File: src/rtl/nt_mon_pkg.sv
// Shared types and helpers for the Nt_Node rare-node monitor.
// Holds the FSM state encoding and the lane-index width function.
package nt_mon_pkg;

  typedef enum logic [1:0] {
    NT_IDLE  = 2'd0,
    NT_COUNT = 2'd1,
    NT_ALARM = 2'd2
  } nt_state_e;

  // Lane-index width; a single lane still gets a 1-bit index.
  function automatic int LANE_IDX_W(input int lanes);
    return (lanes <= 1) ? 1 : $clog2(lanes);
  endfunction

endpackage

File: src/rtl/nt_mon_lane.sv
// One monitor lane: input flops, 6-input rare-activation cone, optional output flop,
// saturating consecutive-hit counter and the "count just reached threshold" flag.
module nt_mon_lane #(
  parameter int CNT_W   = 8,
  parameter bit OUT_REG = 1'b0
) (
  input  logic             i_clk,
  input  logic             i_rst_n,
  input  logic             i_en,
  input  logic             i_clr,
  input  logic [CNT_W-1:0] i_thresh,
  input  logic             i_a,
  input  logic             i_b,
  input  logic             i_c,
  input  logic             i_d,
  input  logic             i_e,
  input  logic             i_f,
  output logic             o_node,
  output logic [CNT_W-1:0] o_cnt,
  output logic             o_nz_next,
  output logic             o_hit
);

  localparam logic [CNT_W-1:0] CNT_MAX = '1;

  logic             r_qa, r_qb, r_qc;
  logic             w_cone;
  logic             w_node;
  logic [CNT_W-1:0] r_cnt;
  logic [CNT_W-1:0] w_cnt_nxt;
  logic             w_step;

  // NOTE: sequential state uses non-blocking assignments so every flop samples pre-edge values.
  always_ff @(posedge i_clk) begin
    if (!i_rst_n) begin
      r_qa <= 1'b0;
      r_qb <= 1'b0;
      r_qc <= 1'b0;
    end else begin
      r_qa <= i_a;
      r_qb <= i_b;
      r_qc <= i_c;
    end
  end

  assign w_cone = r_qb & r_qc & ~r_qa & ~i_d & i_e & i_f;

  if (OUT_REG) begin : g_out_reg
    logic r_node;
    always_ff @(posedge i_clk) begin
      if (!i_rst_n) r_node <= 1'b0;
      else          r_node <= w_cone;
    end
    assign w_node = r_node;
  end else begin : g_out_comb
    assign w_node = w_cone;
  end

  // NOTE: every always_comb output gets a default first, so no path can infer a latch.
  always_comb begin
    w_cnt_nxt = r_cnt;
    w_step    = 1'b0;
    if (i_clr) begin
      w_cnt_nxt = '0;
    end else if (i_en) begin
      if (!w_node) begin
        w_cnt_nxt = '0;
      end else if (r_cnt != CNT_MAX) begin
        w_cnt_nxt = r_cnt + CNT_W'(1);
        w_step    = 1'b1;
      end
    end
  end

  always_ff @(posedge i_clk) begin
    if (!i_rst_n) r_cnt <= '0;
    else          r_cnt <= w_cnt_nxt;
  end

  // Fires only on the increment that lands on thresh; a saturated or
  // already-past counter never re-fires.
  assign o_hit     = w_step && (i_thresh != '0) && (w_cnt_nxt == i_thresh);
  assign o_nz_next = |w_cnt_nxt;
  assign o_node    = w_node;
  assign o_cnt     = r_cnt;

endmodule

File: src/rtl/nt_node_monitor.sv
// Multi-lane rare-node cone with a sticky activation alarm; the FSM watches all
// lane counters and latches the lowest lane that reaches the threshold.
module nt_node_monitor
  import nt_mon_pkg::*;
#(
  parameter int LANES   = 4,
  parameter int CNT_W   = 8,
  parameter bit OUT_REG = 1'b0
) (
  input  logic                          I1470_clk,
  input  logic                          I1477_rst,
  input  logic                          en,
  input  logic                          clr,
  input  logic [CNT_W-1:0]              thresh,
  input  logic [LANES-1:0]              in_a,
  input  logic [LANES-1:0]              in_b,
  input  logic [LANES-1:0]              in_c,
  input  logic [LANES-1:0]              in_d,
  input  logic [LANES-1:0]              in_e,
  input  logic [LANES-1:0]              in_f,
  output logic [LANES-1:0]              node_out,
  output logic [LANES*CNT_W-1:0]        hit_cnt,
  output logic                          alarm,
  output logic [LANE_IDX_W(LANES)-1:0]  alarm_lane,
  output logic [1:0]                    state
);

  localparam int IDX_W = LANE_IDX_W(LANES);

  logic [LANES-1:0] w_nz;
  logic [LANES-1:0] w_hit;
  logic             w_any_nz;
  logic             w_any_hit;
  logic [IDX_W-1:0] w_hit_idx;
  logic [IDX_W-1:0] r_alarm_lane;
  nt_state_e        r_state;
  nt_state_e        w_state_nxt;

  for (genvar g = 0; g < LANES; g++) begin : g_lane
    nt_mon_lane #(
      .CNT_W   (CNT_W),
      .OUT_REG (OUT_REG)
    ) u_lane (
      .i_clk     (I1470_clk),
      .i_rst_n   (I1477_rst),
      .i_en      (en),
      .i_clr     (clr),
      .i_thresh  (thresh),
      .i_a       (in_a[g]),
      .i_b       (in_b[g]),
      .i_c       (in_c[g]),
      .i_d       (in_d[g]),
      .i_e       (in_e[g]),
      .i_f       (in_f[g]),
      .o_node    (node_out[g]),
      .o_cnt     (hit_cnt[g*CNT_W +: CNT_W]),
      .o_nz_next (w_nz[g]),
      .o_hit     (w_hit[g])
    );
  end

  assign w_any_nz  = |w_nz;
  assign w_any_hit = |w_hit;

  // Scan from the top so the lowest qualifying lane is written last and wins.
  always_comb begin
    w_hit_idx = '0;
    for (int i = LANES - 1; i >= 0; i--) begin
      if (w_hit[i]) w_hit_idx = IDX_W'(i);
    end
  end

  always_comb begin
    w_state_nxt = r_state;
    if (clr) begin
      w_state_nxt = NT_IDLE;
    end else begin
      case (r_state)
        NT_IDLE: begin
          if (en && w_any_hit)     w_state_nxt = NT_ALARM;
          else if (en && w_any_nz) w_state_nxt = NT_COUNT;
        end
        NT_COUNT: begin
          if (en && w_any_hit)      w_state_nxt = NT_ALARM;
          else if (en && !w_any_nz) w_state_nxt = NT_IDLE;
        end
        NT_ALARM: w_state_nxt = NT_ALARM;
        default:  w_state_nxt = NT_IDLE;
      endcase
    end
  end

  always_ff @(posedge I1470_clk) begin
    if (!I1477_rst) r_state <= NT_IDLE;
    else            r_state <= w_state_nxt;
  end

  always_ff @(posedge I1470_clk) begin
    if (!I1477_rst || clr) begin
      r_alarm_lane <= '0;
    end else if (w_state_nxt == NT_ALARM && r_state != NT_ALARM) begin
      r_alarm_lane <= w_hit_idx;
    end
  end

  assign alarm      = (r_state == NT_ALARM);
  assign alarm_lane = r_alarm_lane;
  assign state      = r_state;

endmodule

File: config.mk
export PLATFORM = ihp-sg13g2
export DESIGN_NAME = nt_node_monitor
export DESIGN_NICKNAME = d
export VERILOG_FILES = /design/src/rtl/nt_mon_pkg.sv /design/src/rtl/nt_mon_lane.sv /design/src/rtl/nt_node_monitor.sv
export SDC_FILE = /design/constraint.sdc
export NUM_CORES = 1
export LEC_CHECK = 0
export BUFFER_PORTS_ARGS = -buffer_cell sg13g2_buf_2
export CAP_MARGIN = 20
export CORE_ASPECT_RATIO = 0.9
export CORE_MARGIN = 24
export CORE_UTILIZATION = 58
export DETAILED_ROUTE_END_ITERATION = 10
export PLACE_DENSITY = 0.86
export SLEW_MARGIN = 20
export SYNTH_ARGS = -nofsm -noshare
export SYNTH_HDL_FRONTEND = slang
export SYNTH_SLANG_ARGS = --single-unit
File: constraint.sdc
create_clock -name I1470_clk -period 2.8 [get_ports I1470_clk]
set_input_delay 0.14 -clock I1470_clk [delete_from_list [all_inputs] [get_ports I1470_clk]]
set_output_delay 0.14 -clock I1470_clk [all_outputs]
set_load 0.05 [all_outputs]
==> results.ini, run 1 <==
[timing]
tns_ps = 0
hold_viol = 0
timing.hold.ws_ps = 55.3
min_period_ps = 2090
setup_viol = 0
period_share_pct = 74.6
rsz0062_at_grt = no
clock-skew-final_ps = 13.8
fmax_mhz = 479
maxSlewHeadroom_pct = 86.4
worst_pin_slew_ps = 342
drv_fanout = 0
maxSlewViolCount = 0

[critical_path]
crit_start = g_lane[2].u_lane.o_cnt[1]$_SDFF_PN0_
worstSetupPathDepth = 9
cp_max_fo = 7
cp.required_ps = 2900
crit_path_end = alarm_lane[1]$_SDFFE_PP0P_
ff2ff_path_depth = 9
r2r_setup_slack_ps = 710
crit_family = simple AND/OR/NAND/NOR gates
arrival_ps = 2190
path_buf_inv = 0
timing.rr.end = alarm_lane[1]$_SDFFE_PP0P_
end_kind = flip-flop
cpMaxStageDelayCell = nand4_1
regToRegStartpoint = g_lane[2].u_lane.o_cnt[1]$_SDFF_PN0_
critPathKind = flip-flop to flip-flop
cp-start-kind = flip-flop
critPathMaxStageDelay_ps = 320
path_cells = nand4_1, or4_1, a221oi_1, xnor2_1, nand4_1, nor4_2, a22oi_1, or2_1, a221oi_1

[placed_design]
dpl.hpwl_um = 13100
io_buffer_count = 76
gp_congestion = 0.544

[floorplan]
nWellTaps = 0
die_h_um = 150
initial_core_util_pct = 60.4
rows = 26
core_mm2 = 0.0111
die-area_mm2 = 0.0242
die_w_um = 161
ioPinCount = 77

[drt]
via_per_inst = 6.57
firstDrtPassIters = 5
drc = 0
wl_metal4_um = 1290
vias = 4017
wl_per_cell_um = 26.4
dr_wl_metal3_um = 7120
wl_metal2_um = 7700
drt-initial-drc-count = 388
antenna_left = 0
totalWireLength_um = 16100

[pwr]
ir_drop_mv = 2.72
p_leak_uw = 0.248
power_density_mw_per_mm2 = 171
total_power_uw = 1310

[final_layout]
fillers = 581
seqCellArea_mm2 = 0.00235
multi_input_area_mm2 = 0.00376
diodes = 0
area_growth_pct = 13.6
finish.utilization_pct = 68.6
nNetsFinal = 649
layout-drive-gt1-share_pct = 14.6

[outcome]
status = finished, final reports clean

[clock_network]
cts_tree = built
cts_root_buf = buf_4
clock_latency_ps = 240
path_clk_slew_ps = 60
cts_setup_buffers = 0
post_cts_resize_count = 0
hold_buffers = 0
numCtsBuffers = 9
clock_path_buffers = 2
htreeDepth = 3
cts_sinks = 48

[hold_path]
hold_class = input port to flip-flop

[global_routing]
grt_overflow = 0
antenna_found_initial = 0
track_usage_pct = 9.16
grt_max_degree = 9
grt_pass1_wl_um = 25200
grt_pass1_vias = 3880

[yosys]
netlist_area_mm2 = 0.00672
syn-instance-count = 499
avgSynthCellArea_um2 = 13.5
ys_ff_latch = 48
ys_seq_area_share_pct = 35.0
yosysWarningCount = 1
synth.distinct_cells = 33

[run]
maxCapViolations = 0

## state kept, by name (all words and copies together) (netlist names)
register             flops
alarm_lane               2
g_lane.u_lane.r_qa       4
g_lane.u_lane.r_qb       4
state                    2
g_lane.u_lane.r_qc       4
g_lane.u_lane.o_cnt     32
## worst reg2reg max path: stages (launching register included)
cell      delay (ps)
dfrbpq_1         250
nand4_1          320
or4_1            270
a221oi_1         270
xnor2_1          160
nand4_1          140
nor4_2           150
a22oi_1          140
or2_1            130
a221oi_1         120
## cells by family after synthesis
group,count (synthesis),share of synthesized area [%]
AND/OR/NAND/NOR,266,37.5
AO/OA/AOI/OAI,90,14.2
buffers and inverters,76,8.99
flip-flops,48,35.0
XOR/XNOR,13,2.81
multiplexers,5,1.35
other,1,0.108
## worst min path at each step
stage	from	end	slack (ps)	cells past startpoint
floorplan	in_a[0]	g_lane[0].u_lane.r_qa$_SDFF_PN0_	230	1
global placement	in_a[0]	g_lane[0].u_lane.r_qa$_SDFF_PN0_	290	2
detailed placement	in_b[3]	g_lane[3].u_lane.r_qb$_SDFF_PN0_	300	2
CTS	in_b[3]	g_lane[3].u_lane.r_qb$_SDFF_PN0_	40	2
global route	in_c[0]	g_lane[0].u_lane.r_qc$_SDFF_PN0_	20	2
finish	in_b[0]	g_lane[0].u_lane.r_qb$_SDFF_PN0_	60	2
## cell usage after synthesis, drive strengths merged
| master | number | area share (%) |
|---|---|---|
| nor3 | 16 | 2.2 |
| or2 | 18 | 2.5 |
| nand3 | 27 | 3.6 |
| nor2 | 46 | 5.0 |
| nor2b | 8 | 1.1 |
| or4 | 4 | 0.86 |
| and3 | 12 | 2.3 |
| a21oi | 24 | 3.2 |
| nand3b | 2 | 0.38 |
| and2 | 28 | 3.8 |
| and4 | 6 | 1.3 |
| tiehi | 1 | 0.11 |
| mux2 | 5 | 1.3 |
| a22oi | 7 | 1.1 |
| a21o | 16 | 3.0 |
| xor2 | 5 | 1.1 |
| a221oi | 13 | 2.8 |
| o21ai | 30 | 4.0 |
| buf | 50 | 6.9 |
| xnor2 | 8 | 1.7 |
| or3 | 5 | 0.94 |
| dfrbpq | 48 | 35 |
| nand4 | 34 | 5.5 |
| inv | 26 | 2.1 |
| nand2b | 10 | 1.3 |
| nor4 | 18 | 3.4 |
| nand2 | 32 | 3.5 |
## metrics by stage
stage	std cells	instance area, um^2	setup slack (ps)
floorplan	546	7070	888
global placement	602	7510	802
detailed placement	602	7510	692
CTS	611	7640	755
global route	611	7640	546
finish	611	7640	711
## cells in the final DEF, fill, tap and decap left out, types with 2 or more instances in the layout
| master | synthesis | routed |
|---|---|---|
| buf_2 | 17 | 76 |
| dfrbpq_1 | 48 | 48 |
| tiehi | 1 | 48 |
| nor2_1 | 46 | 46 |
| nand4_1 | 34 | 34 |
| nand2_1 | 32 | 32 |
| o21ai_1 | 30 | 30 |
| buf_1 | 29 | 30 |
| and2_1 | 28 | 28 |
| nand3_1 | 27 | 27 |
| inv_1 | 26 | 26 |
| a21oi_1 | 24 | 24 |
| or2_1 | 17 | 17 |
| nor3_1 | 16 | 16 |
| a21o_1 | 16 | 16 |
| nor4_1 | 15 | 15 |
| a221oi_1 | 13 | 13 |
| and3_1 | 12 | 12 |
| nand2b_1 | 10 | 10 |
| buf_4 | 2 | 9 |
| nor2b_1 | 8 | 8 |
| xnor2_1 | 8 | 8 |
| a22oi_1 | 7 | 7 |
| and4_1 | 6 | 6 |
| or3_1 | 5 | 5 |
| mux2_1 | 5 | 5 |
| xor2_1 | 5 | 5 |
| or4_1 | 4 | 4 |
| nor4_2 | 3 | 3 |
| nand3b_1 | 2 | 2 |
## cell type report
| cell class | instances | share of cell area [%] |
|---|---|---|
| inverter | 26 | 1.85 |
| sequential | 48 | 30.8 |
| timing repair buffer | 106 | 11.9 |
| tie | 48 | 4.56 |
| clock buffer | 9 | 1.71 |
| multi-input combinational | 374 | 49.2 |
## metal layers
layer	GRT usage [%]	part of all wire [%]
Metal2	23.2	48
Metal3	14.0	44
Metal4	0.669	8.0
Metal5	0	0.20
## report_power, final
group	switching (uW)	internal, uW
combinational	67.2	38.1
sequential	1.65	933
clock	149	118
(Power assumes the default switching activity.)
==> inputs of run 2 (changes only) <==
clock period = 2.2 ns   (was 2.8 ns; I/O delays follow)
==> run 2 against run 1 <==
  * Sequential share of layout area decreased by 0.16 points
  * Routed wire length increased by 1.8%
  * Total power increased by 28%
  * Combinational power increased by 31%
  * Worst hold slack got worse by 25 ps
  * Critical endpoint is now state[0]$_SDFF_PN0_
==> results.ini, run 2 (synthesis gave the netlist of run 1 again) <==
[floorplan]
core_mm2 = 0.0111  ; unchanged
die-area_mm2 = 0.0242  ; unchanged
nWellTaps = 0  ; unchanged
die_w_um = 161  ; unchanged
initial_core_util_pct = 60.4  ; unchanged
ioPinCount = 77  ; unchanged
die_h_um = 150  ; unchanged
rows = 26  ; unchanged

[clock_network]
cts_tree = built
cts_sinks = 48  ; unchanged
htreeDepth = 3  ; unchanged
path_clk_slew_ps = 50  ; about the same
post_cts_resize_count = 0  ; unchanged
clock_path_buffers = 2  ; unchanged
numCtsBuffers = 9  ; unchanged
cts_root_buf = buf_4
cts_setup_buffers = 0  ; unchanged
clock_latency_ps = 240  ; about the same

[timing]
maxSlewViolCount = 0  ; unchanged
setup_viol = 0  ; unchanged
drv_fanout = 0  ; unchanged
clock-skew-final_ps = 10.8  ; -2.98 ps
worst_pin_slew_ps = 332  ; -9.60 ps
maxSlewHeadroom_pct = 86.8  ; +0.38 points
timing.hold.ws_ps = 30.0  ; -25.3 ps
rsz0062_at_grt = no
hold_viol = 0  ; unchanged
min_period_ps = 1980  ; -107 ps
tns_ps = 0  ; unchanged
fmax_mhz = 505  ; +5.4%
period_share_pct = 90.1  ; +15 points

[global_routing]
grt_pass1_wl_um = 25500  ; +0.88%
grt_overflow = 0  ; unchanged
antenna_found_initial = 0  ; unchanged
grt_pass1_vias = 3887  ; +0.18%
track_usage_pct = 9.20  ; +0.037 points
grt_max_degree = 9  ; unchanged

[final_layout]
nNetsFinal = 653  ; +0.62%
area_growth_pct = 14.2
largest_reg_flops = 32  ; unchanged
layout_common_cells = buf_2 (77), dfrbpq_1 (48), tiehi (48), nor2_1 (46), nand4_1 (34)
fillers = 608  ; +4.6%
layout-drive-gt1-share_pct = 14.6  ; +0.068 points
layout_commonest_cell = buf_2
diodes = 0  ; unchanged
fin_cells = 615  ; +0.65%

[critical_path]
regToRegStartpoint = g_lane[2].u_lane.o_cnt[1]$_SDFF_PN0_
r2r_setup_slack_ps = 220  ; -490 ps
arrival_ps = 2070  ; -120 ps
cp.required_ps = 2290  ; -610 ps
timing.rr.end = state[0]$_SDFF_PN0_
cp-start-kind = flip-flop
end_kind = flip-flop
ff2ff_path_depth = 10  ; +1
cp_max_fo = 7  ; unchanged
critPathKind = flip-flop to flip-flop

[outcome]
status = finished, final reports clean

[run]
maxCapViolations = 0  ; unchanged

[drt]
wl_per_cell_um = 26.7  ; +1.1%
antenna_left = 0  ; unchanged
firstDrtPassIters = 4  ; -1
via_per_inst = 6.64  ; +0.98%
totalWireLength_um = 16400  ; +1.8%
drt-initial-drc-count = 465  ; +20%
drc = 0  ; unchanged
vias = 4083  ; +1.6%

[hold_path]
hold_class = input port to flip-flop
holdPathEnd = g_lane[3].u_lane.r_qa$_SDFF_PN0_
worstHoldStart = in_a[3]
hold_depth = 2  ; unchanged

[pwr]
ir_drop_mv = 3.90  ; +44%
power_density_mw_per_mm2 = 218  ; +27%
p_leak_uw = 0.239  ; -3.7%

[placed_design]
gp_congestion = 0.513  ; -5.6%
io_buffer_count = 76  ; unchanged
placed_cells = 605  ; +0.50%
dpl.hpwl_um = 13500  ; +2.8%

-- run 2: cell types whose count changed in the layout (fill, tap and decap cells not counted), sizes merged --
cell / before / now
dlygate4sd3: 0 / 1
buf: 115 / 118
-- run 2: through the flow --
stage               setup WS [ps]  area, um^2  power, uW  utilization [%]
CTS                           261        7660       1680             68.8
finish                        218        7680       1670             69.0
detailed placement            281        7530       1340             67.7
floorplan                     288        7070       1290                -
global route                 76.9        7680       1730             69.0
global placement              265        7530       1330             67.7
-- run 2: report_power, final --
| part | total, uW | switching [uW] | internal (uW) |
|---|---|---|---|
| Clock | 344 | 193 | 151 |
| Sequential | 1190 | 2.18 | 1190 |
| Combinational | 138 | 87.8 | 50.2 |
| Total | 1670 | 283 | 1390 |
-- run 2: worst max path at each step --
stage	start	end	slack, ps	depth (start not counted)
3_5_place_dp	g_lane[1].u_lane.o_cnt[0]$_SDFF_PN0_	state[1]$_SDFF_PN0_	280	9
4_1_cts	g_lane[1].u_lane.o_cnt[0]$_SDFF_PN0_	state[1]$_SDFF_PN0_	260	9
5_1_grt	g_lane[2].u_lane.o_cnt[1]$_SDFF_PN0_	state[0]$_SDFF_PN0_	80	10
2_1_floorplan	g_lane[2].u_lane.o_cnt[0]$_SDFF_PN0_	alarm_lane[1]$_SDFFE_PP0P_	290	11
3_3_place_gp	g_lane[1].u_lane.o_cnt[0]$_SDFF_PN0_	state[1]$_SDFF_PN0_	270	9
6_report	g_lane[2].u_lane.o_cnt[1]$_SDFF_PN0_	state[0]$_SDFF_PN0_	220	10
-- run 2: layer usage --
metal	vias up	global-route usage (%)	wire (um)
Metal1	1982	-	-
Metal2	1868	23.6	7920
Metal5	-	0	70
Metal3	224	14.3	7240
Metal4	9	0.0956	1200
-- run 2: repair_timing --
item | CTS | global route
endpoints found under the setup margin | 0 | 0
hold buffers | 0 | 1
endpoints found under the hold margin | 0 | 1
-- run 2: layout make-up --
class	count	area (um^2)	share of cell area [%]
multi-input combinational	374	3760	49.0
sequential	48	2350	30.6
timing repair buffer	110	947	12.3
tie	48	348	4.54
inverter	26	142	1.84
clock buffer	9	131	1.70
-- run 2: worst max-delay path, stage by stage (launching register included) --
cell	delay (ps)
dfrbpq_1	250
nand4_1	160
buf_1	150
or2_2	160
a221oi_1	270
a21oi_1	130
o21ai_1	110
nand3_1	160
a22oi_1	170
nand2_1	90
nor4_1	180
==> inputs of run 3 (changes only) <==
CORE_UTILIZATION = 54   (was 58)
PLACE_DENSITY = 0.81   (was 0.86)
clock period = 2.51 ns   (was 2.2 ns; I/O delays follow)
==> run 3 against run 2 <==
  * Sequential power is 13% lower
  * Combinational power is 14% lower
  * Clock power is 13% lower
  * Utilization is 5.1 points lower
  * Clock skew is 2.2 ps higher
  * Largest power group unchanged
  * Worst hold slack better by 12 ps
  * Clock-buffer cell count stayed put
  * Via count is 3.2% lower
  * Cell area is 0.24% lower
  * Critical path depth is 1 lower
  * Critical endpoint is now state[1]$_SDFF_PN0_
  * Final cell count is 0.16% lower
  * Worst setup slack better by 320 ps
==> results.ini, run 3 (synthesis gave the netlist of run 1 again) <==
[outcome]
status = finished, final reports clean

[floorplan]
rows = 27  ; +3.8%
core_mm2 = 0.0120  ; +7.8%
nWellTaps = 0  ; unchanged
die-area_mm2 = 0.0255  ; +5.1%
die_w_um = 166  ; +2.6%
ioPinCount = 77  ; unchanged
initial_core_util_pct = 56.0  ; -4.4 points
die_h_um = 154  ; +2.5%

[clock_network]
cts_tree = built
cts_setup_buffers = 0  ; unchanged
clock_path_buffers = 2  ; unchanged
post_cts_resize_count = 0  ; unchanged
cts_sinks = 48  ; unchanged
cts_root_buf = buf_4
clock_latency_ps = 240  ; about the same
path_clk_slew_ps = 60  ; about the same
numCtsBuffers = 9  ; unchanged
hold_buffers = 0  ; unchanged
htreeDepth = 3  ; unchanged

[drt]
antenna_left = 0  ; unchanged
totalWireLength_um = 16300  ; -1.0%
drt-initial-drc-count = 373  ; -20%
via_per_inst = 6.44  ; -3.0%
firstDrtPassIters = 4  ; unchanged
wl_per_cell_um = 26.5  ; -0.84%
vias = 3953  ; -3.2%
drc = 0  ; unchanged

[timing]
worst_pin_slew_ps = 359  ; +26.6 ps
maxSlewViolCount = 0  ; unchanged
maxSlewHeadroom_pct = 85.7  ; -1.1 points
clock-skew-final_ps = 12.9  ; +2.15 ps
hold_viol = 0  ; unchanged
min_period_ps = 1970  ; -11.9 ps
drv_fanout = 0  ; unchanged
rsz0062_at_grt = no
fmax_mhz = 508  ; +0.60%
setup_viol = 0  ; unchanged
period_share_pct = 78.5  ; -12 points
tns_ps = 0  ; unchanged

[final_layout]
layout-drive-gt1-share_pct = 14.5  ; -0.14 points
largest_reg_flops = 32  ; unchanged
area_growth_pct = 14.0
layout_common_cells = buf_2 (76), dfrbpq_1 (48), tiehi (48), nor2_1 (46), nand4_1 (34)
seqCellArea_mm2 = 0.00235  ; unchanged
layout_commonest_cell = buf_2
diodes = 0  ; unchanged
fillers = 656  ; +7.9%
nNetsFinal = 652  ; -0.15%
multi_input_area_mm2 = 0.00376  ; unchanged

[critical_path]
critPathKind = flip-flop to flip-flop
cp-start-kind = flip-flop
ff2ff_path_depth = 9  ; -1
path_buf_inv = 0  ; -1
r2r_setup_slack_ps = 540  ; +320 ps
crit_family = simple AND/OR/NAND/NOR gates
regToRegStartpoint = g_lane[1].u_lane.o_cnt[0]$_SDFF_PN0_
cp_max_fo = 8  ; +1
cp.required_ps = 2620  ; +330 ps
end_kind = flip-flop
cpMaxStageDelayCell = a221oi_1
critPathMaxStageDelay_ps = 340  ; +70 ps
path_cells = and4_1, and2_1, nand4_1, a221oi_1, xor2_1, or4_1, or4_1, nor2b_1, a221oi_1
arrival_ps = 2080  ; about the same
timing.rr.end = state[1]$_SDFF_PN0_

[pwr]
total_power_uw = 1460  ; -13%
ir_drop_mv = 2.80  ; -28%
p_clk_share_pct = 20.6  ; about the same
p_leak_uw = 0.300  ; +25%
p_seq_share_pct = 71.3  ; about the same
power_density_mw_per_mm2 = 191  ; -12%
intPower_uw = 1220  ; -12%
p_sw_share_pct = 16.8  ; -0.099 points
switching_power_uw = 246  ; -13%
combPwrFrac_pct = 8.1  ; -0.2 points

[global_routing]
antenna_found_initial = 0  ; unchanged
grt_busiest_layer = Metal2
grt_max_degree = 9  ; unchanged
grt_pass1_vias = 3760  ; -3.3%
grt_use_metal2_pct = 21.6  ; -2.0 points
grt_use_metal4_pct = 0.404  ; +0.31 points
grt_overflow = 0  ; unchanged
grt_pass1_wl_um = 25100  ; -1.6%
use_metal3_pct = 12.9  ; -1.4 points
track_usage_pct = 8.47  ; -0.73 points

[hold_path]
worstHoldStart = in_a[0]
hold_class = input port to flip-flop
hold_depth = 2  ; unchanged
holdPathEnd = g_lane[0].u_lane.r_qa$_SDFF_PN0_

[placed_design]
io_buffer_count = 76  ; unchanged
gp_congestion = 0.518  ; +0.94%
dpl.hpwl_um = 13200  ; -2.4%

[run]
maxCapViolations = 0  ; unchanged

-- run 3: cell types whose count changed in the layout (fill, tap and decap cells not counted) --
| cell | delta |
|---|---|
| buf_1 | +1 |
| buf_2 | -1 |
| dlygate4sd3_1 | -1 |
-- run 3: layer usage --
| metal | wire length, um | part of all wire, % | vias to the layer above |
|---|---|---|---|
| Metal1 | - | - | 1977 |
| Metal2 | 8150 | 50 | 1780 |
| Metal3 | 7150 | 44 | 196 |
| Metal5 | 0 | 0 | - |
| Metal4 | 963 | 5.9 | 0 |
-- run 3: worst reg2reg max path: cells and delay by family, from the launching register on --
family / cells / stage delay, ps
compound gates: 2 / 470
simple gates: 6 / 980
flops: 1 / 260
xor+xnor: 1 / 130
-- run 3: worst max-delay path by stage --
stage / start / end / slack [ps] / depth (start not counted)
after floorplan: g_lane[2].u_lane.o_cnt[0]$_SDFF_PN0_ / alarm_lane[1]$_SDFFE_PP0P_ / 600 / 11
after global placement: en / alarm_lane[1]$_SDFFE_PP0P_ / 600 / 11
after detailed placement: en / alarm_lane[1]$_SDFFE_PP0P_ / 520 / 13
after CTS: g_lane[1].u_lane.o_cnt[0]$_SDFF_PN0_ / state[1]$_SDFF_PN0_ / 580 / 9
after global routing: g_lane[3].u_lane.o_cnt[4]$_SDFF_PN0_ / alarm_lane[1]$_SDFFE_PP0P_ / 400 / 9
final: g_lane[1].u_lane.o_cnt[0]$_SDFF_PN0_ / state[1]$_SDFF_PN0_ / 540 / 9
-- run 3: through the flow --
| step | util [%] | hold WS, ps | setup slack [ps] | instances | cell area [um^2] |
|---|---|---|---|---|---|
| after floorplan | - | 217 | 598 | 546 | 7070 |
| after global placement | 62.8 | 280 | 598 | 605 | 7530 |
| after detailed placement | 62.8 | 282 | 518 | 605 | 7530 |
| after CTS | 63.8 | 24.3 | 585 | 614 | 7660 |
| after global routing | 63.8 | 6.30 | 399 | 614 | 7660 |
| final | 63.8 | 41.6 | 540 | 614 | 7660 |
-- run 3: power by group through the flow --
stage | clock (uW) | combinational [uW] | sequential [uW]
2_1_floorplan | 0 | 74.1 | 1060
3_3_place_gp | 0 | 112 | 1060
3_5_place_dp | 0 | 114 | 1060
4_1_cts | 313 | 115 | 1040
5_1_grt | 339 | 130 | 1040
6_report | 301 | 119 | 1040
-- run 3: final cells by class --
cell class,instances,share of cell area (%)
clock buffer,9,1.70
inverter,26,1.85
multi-input combinational,374,49.1
sequential,48,30.7
tie,48,4.55
timing repair buffer,109,12.1
